### src/rtl/pipelined_cla_adder.sv
// pipelined_cla_adder
//   Pipelined add/subtract unit for the MAC accumulate path. The operand is
//   split into SEG-bit segments. Pipeline stage k resolves segment k with
//   generate/propagate lookahead logic, then registers the carry for stage k+1.
//   Latency is STAGES = WIDTH/SEG cycles. Throughput is one beat per cycle.
//
// Ports
//   clk, rst             rising-edge clock, synchronous active-high reset
//   in_valid/in_ready    input handshake (in_ready = out_ready | ~out_valid)
//   a, b, cin, sub       operands; sub=1 computes a-b (cin ignored)
//   out_valid/out_ready  output handshake; the whole pipe stalls on backpressure
//   sum, cout, ovf       result, carry out of MSB, signed overflow
//   gate_act             per-stage {P,G,carry-in} activity, stage 0 in the LSBs

// One segment of lookahead logic. c[i] is the carry into bit i.
module cla_seg #(
    parameter int SEG = 4
) (
    input  logic [SEG-1:0] a,
    input  logic [SEG-1:0] b,
    input  logic           ci,
    output logic [SEG-1:0] s,
    output logic [SEG-1:0] p,
    output logic [SEG-1:0] g,
    output logic [SEG-1:0] c,
    output logic           co
);
    logic [SEG:0] cc;

    assign p = a ^ b;
    assign g = a & b;

    always_comb begin
        cc    = '0;
        cc[0] = ci;
        for (int i = 0; i < SEG; i++) cc[i+1] = g[i] | (p[i] & cc[i]);
    end

    assign c  = cc[SEG-1:0];
    assign s  = p ^ c;
    assign co = cc[SEG];
endmodule

module pipelined_cla_adder #(
    parameter int WIDTH = 16,
    parameter int SEG   = 4
) (
    input  logic               clk,
    input  logic               rst,
    input  logic               in_valid,
    output logic               in_ready,
    input  logic [WIDTH-1:0]   a,
    input  logic [WIDTH-1:0]   b,
    input  logic               cin,
    input  logic               sub,
    output logic               out_valid,
    input  logic               out_ready,
    output logic [WIDTH-1:0]   sum,
    output logic               cout,
    output logic               ovf,
    output logic [3*WIDTH-1:0] gate_act
);
    localparam int STAGES = WIDTH / SEG;

    logic adv;

    // Stage k registers hold the operands that entered stage k, so stage k+1
    // can read its own segment from them. The sum bits resolved so far travel
    // with the beat, and every stage carries its own valid bit.
    logic [STAGES-1:0]                 vld_pipe;
    logic [STAGES-1:0][WIDTH-1:0]      a_q, b_q, s_q;
    logic [STAGES-1:0]                 c_q;
    logic [STAGES-1:0][3*SEG-1:0]      ga_q;
    logic                              ovf_q;

    // Inputs to each stage's logic
    logic [STAGES-1:0][WIDTH-1:0]      a_src, b_src, s_src;
    logic [STAGES-1:0]                 c_src, v_src;

    // Outputs of each segment
    logic [STAGES-1:0][SEG-1:0]        seg_s, seg_p, seg_g, seg_c;
    logic [STAGES-1:0]                 seg_co;

    // Next-state values for the stage registers
    logic [STAGES-1:0][WIDTH-1:0]      s_nxt;
    logic [STAGES-1:0][3*SEG-1:0]      ga_nxt;
    logic                              ovf_nxt;

    assign adv      = out_ready | ~out_valid;
    assign in_ready = adv;

    // Stage 0 takes its inputs from the ports and folds subtraction into the
    // operands. Later stages take their inputs from the previous register.
    always_comb begin
        a_src[0] = a;
        b_src[0] = sub ? ~b : b;
        c_src[0] = sub | cin;
        s_src[0] = '0;
        v_src[0] = in_valid;
        for (int k = 1; k < STAGES; k++) begin
            a_src[k] = a_q[k-1];
            b_src[k] = b_q[k-1];
            c_src[k] = c_q[k-1];
            s_src[k] = s_q[k-1];
            v_src[k] = vld_pipe[k-1];
        end
    end

    for (genvar k = 0; k < STAGES; k++) begin : g_stage
        cla_seg #(.SEG(SEG)) u_seg (
            .a  (a_src[k][k*SEG +: SEG]),
            .b  (b_src[k][k*SEG +: SEG]),
            .ci (c_src[k]),
            .s  (seg_s[k]),
            .p  (seg_p[k]),
            .g  (seg_g[k]),
            .c  (seg_c[k]),
            .co (seg_co[k])
        );
    end

    // Splice each newly resolved segment into the sum that travels with the
    // beat. Gate activity is forced to zero for bubbles.
    always_comb begin
        for (int k = 0; k < STAGES; k++) begin
            s_nxt[k]                = s_src[k];
            s_nxt[k][k*SEG +: SEG]  = seg_s[k];
            ga_nxt[k]               = v_src[k] ? {seg_p[k], seg_g[k], seg_c[k]} : '0;
        end
        ovf_nxt = seg_c[STAGES-1][SEG-1] ^ seg_co[STAGES-1];
    end

    // The pipe moves as a whole. Bubbles are kept, which makes the hold
    // behaviour trivially lossless.
    always_ff @(posedge clk) begin
        if (rst) begin
            vld_pipe <= '0;
            a_q      <= '0;
            b_q      <= '0;
            s_q      <= '0;
            c_q      <= '0;
            ga_q     <= '0;
            ovf_q    <= 1'b0;
        end else if (adv) begin
            vld_pipe <= v_src;
            a_q      <= a_src;
            b_q      <= b_src;
            s_q      <= s_nxt;
            c_q      <= seg_co;
            ga_q     <= ga_nxt;
            ovf_q    <= ovf_nxt;
        end
    end

    assign out_valid = vld_pipe[STAGES-1];
    assign sum       = s_q[STAGES-1];
    assign cout      = c_q[STAGES-1];
    assign ovf       = ovf_q;
    assign gate_act  = ga_q;

    // The final stage has no consumer for its operand copy.
    logic unused_ops;
    assign unused_ops = ^{a_q[STAGES-1], b_q[STAGES-1]};
endmodule
### config.mk
export PLATFORM = ihp-sg13g2
export DESIGN_NAME = pipelined_cla_adder
export DESIGN_NICKNAME = d
export VERILOG_FILES = /design/src/rtl/pipelined_cla_adder.sv
export SDC_FILE = /design/constraint.sdc
export NUM_CORES = 1
export LEC_CHECK = 0
export ABC_AREA = 1
export ABC_CLOCK_PERIOD_IN_PS = 1150
export BUFFER_PORTS_ARGS = -buffer_cell sg13g2_buf_2
export CAP_MARGIN = 40
export CORE_MARGIN = 25
export CORE_UTILIZATION = 53
export DETAILED_ROUTE_END_ITERATION = 10
export PLACE_DENSITY_LB_ADDON = 0.15
export SLEW_MARGIN = 20
export SYNTH_ARGS = -nofsm -noshare
export SYNTH_HDL_FRONTEND = slang
export SYNTH_HIERARCHICAL = 1
export SYNTH_SLANG_ARGS = --single-unit
### constraint.sdc
create_clock -name clk -period 1.15 [get_ports clk]
set_input_delay 0.115 -clock clk [delete_from_list [all_inputs] [get_ports clk]]
set_output_delay 0.115 -clock clk [all_outputs]
set_load 0.02 [all_outputs]
---- After elaboration in Yosys (flattened, before gate mapping) ----
Cells that the tools add are included.
operators by class
  muxes and demuxes ....................... 5
  bitwise logic cells ..................... 49
operators by type and width
  operator            number
  two-way mux 12 bit  4
  XOR 4 bit           8
  bitwise OR 1 bit    18
  bitwise AND 1 bit   16
  bitwise AND 4 bit   4
  two-way mux 16 bit  1
  NOT 16 bit          1
  NOT 1 bit           1
  XOR 1 bit           1
storage, ports and cells
  bits in registers ....................... 193
  output and inout port bits .............. 68
  input bits .............................. 38

---- Longest topological paths before layout ----
Gate-level depths: netlist of run 1.
  depth in word-level cells ............... 11
  depth in mapped cells ................... 14
  gate-level depth less buffers ........... 12

---- Hierarchy ----
The synthesis of run 1 kept the hierarchy.
modules (own cells, without submodules)
  module               sequential area each (µm²)  instances  area an instance (µm²)  cells an instance
  pipelined_cla_adder  7103.4                      1          13854.8                 865
  cla_seg              0.0                         4          270.3                   29

---- Worst setup path before layout of run 1 ----
No wires, ideal clock.
  kind .................................... in2reg
  start point ............................. input sub
  end point ............................... register c_q[0]
  data required time ...................... 1.030 ns
  arrival time ............................ 1.097 ns
  buffers on the path ..................... 2
  cell stages on the path ................. 14
  setup slack ............................. -0.066 ns
  cells stage by stage .................... buf_8 > buf_4 > xor2_1 > nor2_2 > o21ai_1 > nand2_2 > nand2_2 > nand2_2 > nand2_2 > nand2_1 > nand2_1 > nand2b_1 > nand2_1 > nor2_1
RTL lines
  what                  line  text
  from (decl)           55    input logic sub,
  to (signal assigned)  149   c_q <= seg_co;
  to (decl)             72    logic [STAGES-1:0] c_q;

---- Worst setup path in the final report of run 1 ----
  start point ............................. register vld_pipe[3]
  end point ............................... output in_ready
between the ends
  word-level cells in the longest chain between the ends .. 2
ends and longest elaborated chain
  what                    line  text
  from (decl)             70    logic [STAGES-1:0] vld_pipe;
  from (signal assigned)  145   vld_pipe <= v_src;
  NOT 1 bit               89    assign adv = out_ready | ~out_valid;
  bitwise OR 1 bit        89
  to (decl)               51    output logic in_ready,
Every way passes these cells.

==> metrics.yaml, run 1 <==
path_max_fanout: 8
final_cells: 1372
root_buffer: "buf_8"
synth_area_per_cell_sq_um: 15.2
grt_max_degree: 17
vias: 6475
nNetsFinal: 1397
required_ps: 1030
max_cap_viol_count: 0
postSynthCellCount: 981
reg2reg_slack_ps: 100
setup.worst_path.start_class: "register"
grt_pass1_vias: 6732
die_h_um: 218
dp_cells: 1281
htreeDepth: 5
gp_congestion: 0.506
cp-startpoint: "vld_pipe[3]$_SDFFE_PP0P_"
syn_area_sq_um: 14900
dr.first_iter.drc_count: 226
antenna_found_initial: 0
reg2reg_to: "ovf$_SDFFE_PP0P_"
dieArea_sq_um: 47500
grt_overflow: 0
fmax_mhz: 919
violations: "max-fanout violations"
antenna_cells: 0
port_buffers: 105
reg2reg_depth: 11
die_x_um: 218
num_rows: 44
cts_made_buffers: 49
ant_nets: 0
final_common_cell: "nand2_1"
finalHoldViolCount: 0
seq_area_frac_synth_pct: 47.6
power.density_nw_per_um2: 757
num_tap_cells: 0
routedWlPerCell_um: 19.2
place_ws_ps: -19.2
min_period_ps: 1090
slew_violations: 0
area_growth_pct: 25.7
drcViolationCount: 0
min_path_type: "in2reg"
synth_seq_cells: 145
tightest_slew_ps: 243
clk_latency_ps: 380
mostFrequentLayoutCells: "nand2_1, nor2_1, tiehi"
cp-end-kind: "output port"
synth_cell_type_count: 22
cts_tree: "done"
drt-pass1-iter-count: 4
drt_wl_total_mm: 26.3
whs_ps: 25.4
cts_buffer_depth: 3
rsz0062_at_grt: "no"
peakVddDrop_v: 0.0365
yosys_warnings: 7
crit_end: "in_ready"
fin_ws_ps: 61.7
synth_top_area_share_pct: 47.6
final.setup.tns_ps: 0
slew-limit-headroom_pct: 90.3
drive_above_1_share_pct: 23.7
core-area_sq_um: 27800
drv_fanout: 1
critPathMaxStageDelay_ps: 190
cp_data_arrival_time_ps: 970
io_pins: 106
start_util_pct: 53.8
grt_first_pass_wirelength_mm: 41.4
grt_usage_pct: 7.44
dp_hpwl_mm: 20.2
finalClockSkew_ps: 14.7
critical_path.cell_chain: "nand2_2 -> buf_4 -> buf_4 -> buf_8 -> buf_8"
yosys-top-cells-area: "dfrbpq_1, nand2_1, nor2_1"
via_per_inst: 4.72
fin_crit_sh_pct: 94.6
yosysTopAreaCell: "dfrbpq_1"
power_leakage_nw: 672
path_class: "reg2out"
clkSinkCount: 145
setup_viol: 0
run_status: "finished with violations"
crit_slowest_cell: "dfrbpq_2"
timing.rr.start: "a_q[44]$_SDFFE_PP0P_"
cts.clk_slew.worst_paths_ps: 20
-- synthesized netlist by cell type, drive strengths merged --
cell type / count
nand2b: 72
nor2: 194
xnor2: 4
or2: 1
nand3: 68
dfrbpq: 145
nand2: 249
xor2: 37
o21ai: 4
tiehi: 1
a21oi: 52
inv: 89
buf: 65
-- final cells by class --
type | instances | area [sq um]
clock buffer | 49 | 1500
tie | 145 | 1050
inverter | 89 | 515
sequential | 145 | 7110
multi-input combinational | 681 | 6160
clock inverter | 15 | 81.6
timing repair buffer | 248 | 2350
fill | 1467 | 9010
-- flip-flops by register name, summed over array words and instances (netlist names) --
| signal | flops |
|---|---|
| gate_act | 48 |
| a_q | 24 |
| b_q | 24 |
| s_nxt | 24 |
| sum | 16 |
| c_q | 4 |
| vld_pipe | 4 |
| ovf | 1 |
-- layer usage --
layer   track usage (%)  vias up  wire, um
Metal4           0.0922        0       159
Metal1                -     3711         -
Metal2             18.1     2735     14400
Metal5                0        -         0
Metal3             12.2       29     11700
-- what timing repair did --
item | in CTS | in global routing
setup buffers | 1 | 1
endpoints found under the hold margin | 27 | 1
setup endpoints to repair | 1 | 3
resized for setup | 3 | 5
pin swaps | 1 | 2
hold buffers | 24 | 1
-- worst min path at each step --
stage | startpoint | end | slack, ps | cells after the start
2_1_floorplan | rst | gate_act[35]$_SDFFE_PP0P_ | 260 | 2
3_3_place_gp | a_q[15]$_SDFFE_PP0P_ | a_q[15]$_SDFFE_PP0P_ | 290 | 2
3_5_place_dp | s_nxt[36]$_SDFFE_PP0P_ | s_nxt[36]$_SDFFE_PP0P_ | 300 | 2
4_1_cts | b[6] | b_q[6]$_SDFFE_PP0P_ | 0.4 | 4
5_1_grt | b[4] | b_q[4]$_SDFFE_PP0P_ | 30 | 4
6_report | out_ready | gate_act[35]$_SDFFE_PP0P_ | 30 | 4
-- per-stage QoR --
| stage | power, mW | instance area (sq um) | utilization (%) |
|---|---|---|---|
| after CTS | 14.3 | 18700 | 67.4 |
| final | 14.2 | 18800 | 67.6 |
| after global routing | 14.7 | 18800 | 67.6 |
| after floorplan | 7.99 | 16000 | - |
| after global placement | 8.19 | 16700 | 60.2 |
| after detailed placement | 8.21 | 16700 | 60.2 |
-- power by group --
part           switching [mW]  total (mW)  internal, mW
combinational           0.544       0.988         0.444
sequential             0.0892        7.23          7.14
clock                    1.83        6.00          4.16
-- logic make-up after synthesis --
kind of cell / share of synthesized area, %
simple gates: 33.8
buf+inv: 11.2
flops: 47.6
compound gates: 3.40
xor+xnor: 3.98
other cells: 0.0486
-- worst max-delay path: cells and delay by family, from the launching register on --
family / cells / cell delay, ps
buffers and inverters: 4 / 380
AND/OR/NAND/NOR: 1 / 40
flip-flops: 1 / 190
No activity file was read; power rests on OpenSTA's default activity.
==> run 2: changes to the inputs <==
- CELL_PAD_IN_SITES_DETAIL_PLACEMENT: default -> 0
- CELL_PAD_IN_SITES_GLOBAL_PLACEMENT: default -> 1
- CORE_UTILIZATION: 53 -> 42
==> run 2 against run 1 <==
Effect of this change:
- the flow still finishes with violations (max-fanout violations)
- power hardly changed
- clock power is essentially flat
- highest routed layer unchanged
- final cell count is 0.29% lower
- register-to-register slack about the same
==> metrics.yaml, run 2 (synthesis gave the netlist of run 1 again) <==
grt_pass1_vias: 7093  # +5.4%
antenna_found_initial: 0  # unchanged
drcViolationCount: 0  # unchanged
clkSinkCount: 145  # unchanged
required_ps: 1030  # about the same
mostFrequentLayoutCells: "nand2_1, nor2_1, tiehi"
comb_power_share_pct: 6.9  # about the same
peakVddDrop_v: 0.0186  # -49%
tightest_slew_ps: 227  # -15.3 ps
final_core_util_pct: 54.1  # -13 points
timing.rr.start: "vld_pipe[3]$_SDFFE_PP0P_"
num_tap_cells: 0  # unchanged
cp_data_arrival_time_ps: 1000  # +30 ps
root_buffer: "buf_8"
p_int_mw: 11.7  # about the same
wl_metal3_mm: 12.6  # +7.7%
nNetsFinal: 1393  # -0.29%
path_class: "in2out"
largest_register_ffs: 48  # unchanged
dr.first_iter.drc_count: 205  # -9.3%
finalHoldViolCount: 0  # unchanged
max_cap_viol_count: 0  # unchanged
fin_ws_ps: 33.6  # -28.1 ps
final_common_cell: "nand2_1"
core-area_sq_um: 34800  # +25%
die_h_um: 239  # +9.5%
grt_usage_pct: 6.41  # -1.0 points
cp-startpoint: "out_ready"
place_ws_ps: -37.4  # -18.2 ps
cp-end-kind: "output port"
run_status: "finished with violations"
setup.worst_path.start_class: "input pin"
grt_overflow: 0  # unchanged
area_growth_pct: 25.8
drive_above_1_share_pct: 24.8  # +1.1 points
p_clk_share_pct: 42.2  # about the same
reg2reg_slack_ps: 90  # about the same
setup_viol: 0  # unchanged
switching_share_pct: 17.4  # +0.018 points
finalClockSkew_ps: 8.92  # -5.75 ps
antenna_cells: 0  # unchanged
gp_congestion: 0.499  # -1.4%
dieArea_sq_um: 56900  # +20%
cts.clk_slew.worst_paths_ps: 30  # about the same
start_util_pct: 43.0  # -11 points
grt_max_degree: 17  # unchanged
fin_crit_sh_pct: 97.1  # +2.4 points
path_max_fanout: 8  # unchanged
drt-metal2-wl_mm: 14.2  # -1.4%
drt-pass1-iter-count: 4  # unchanged
whs_ps: 9.37  # -16.0 ps
metal4_wirelength_um: 57  # -64%
slew_violations: 0  # unchanged
min_period_ps: 1120  # +28.1 ps
drt_wl_total_mm: 26.9  # +2.3%
grt_first_pass_wirelength_mm: 43.6  # +5.1%
slew-limit-headroom_pct: 90.9  # +0.61 points
power_leakage_nw: 1100  # +64%
postPlaceCellArea_sq_um: 16700  # +0.15%
reg2reg_depth: 7  # -4
via_per_inst: 4.70  # -0.48%
top_layer_used: "Metal4"
cts_made_buffers: 49  # unchanged
reg2reg_to: "b_q[46]$_SDFFE_PP0P_"
die_x_um: 239  # +9.5%
p_seq_share_pct: 50.8  # about the same
rsz0062_at_grt: "yes"
min_path_type: "in2reg"
cts_tree: "done"
drv_fanout: 1  # unchanged
num_rows: 49  # +11%
fmax_mhz: 896  # -2.5%
whs_path_depth: 4  # unchanged
port_buffers: 105  # unchanged
dp_hpwl_mm: 20.7  # +2.6%
ant_nets: 0  # unchanged
power.density_nw_per_um2: 756  # -0.13%
clk_latency_ps: 370  # about the same
cts_buffer_depth: 3  # unchanged
io_pins: 106  # unchanged
vias: 6425  # -0.77%
switchingPower_mw: 2.47  # +0.10%
routedWlPerCell_um: 19.7  # +2.6%
crit_end: "in_ready"
htreeDepth: 5  # unchanged
violations: "max-fanout violations"
stdcell_area_sq_um: 18800  # +0.13%
==> run 2: what timing repair did <==
action                     4_1_cts  5_1_grt
setup endpoints to repair        1        8
pin swaps                        1        3
setup buffers                    1        2
hold buffers                    24        1
hold endpoints to repair        26        1
gates resized for setup          3        7
gates cloned                     0        0
==> run 2: metrics by stage <==
stage | instances | setup TNS, ps | power [mW]
2_1_floorplan | 1125 | -13.1 | 7.99
3_3_place_gp | 1276 | -29.1 | 8.21
3_5_place_dp | 1276 | -67.4 | 8.22
4_1_cts | 1365 | 0 | 14.3
5_1_grt | 1368 | -32.5 | 14.7
6_report | 1368 | 0 | 14.2
==> run 2: area by class of cell <==
| cell class | instances | area (sq um) |
|---|---|---|
| multi-input combinational | 681 | 6160 |
| tie | 145 | 1050 |
| inverter | 89 | 515 |
| sequential | 145 | 7110 |
| fill | 2030 | 16000 |
| clock buffer | 49 | 1500 |
| timing repair buffer | 244 | 2370 |
| clock inverter | 15 | 81.6 |
==> run 2: worst max-delay path, stage by stage <==
cell and delay (ps):
dlygate4sd3_1 360, buf_2 80, inv_4 50, nand2_2 80, buf_4 110, buf_4 100
buf_2 100
==> run 2: how the worst min path moves through the flow <==
stage,to,slack (ps),start
2_1_floorplan,gate_act[35]$_SDFFE_PP0P_,260,rst
3_3_place_gp,a_q[31]$_SDFFE_PP0P_,300,a_q[31]$_SDFFE_PP0P_
3_5_place_dp,gate_act[19]$_SDFFE_PP0P_,290,rst
4_1_cts,b_q[4]$_SDFFE_PP0P_,1,b[4]
5_1_grt,b_q[5]$_SDFFE_PP0P_,2,b[5]
6_report,b_q[5]$_SDFFE_PP0P_,9,b[5]
==> run 2: metal layers <==
metal   vias up  global-route usage [%]
Metal5        -                       0
Metal4        0                       0
Metal3       25                    11.1
Metal2     2698                    14.9
Metal1     3702                       -
==> run 2: power by group through the flow <==
stage | clock [mW] | sequential (mW) | combinational, mW
2_1_floorplan | 0 | 7.29 | 0.699
3_3_place_gp | 0 | 7.28 | 0.931
3_5_place_dp | 0 | 7.28 | 0.935
4_1_cts | 6.10 | 7.23 | 0.992
5_1_grt | 6.36 | 7.24 | 1.12
6_report | 6.00 | 7.23 | 0.984
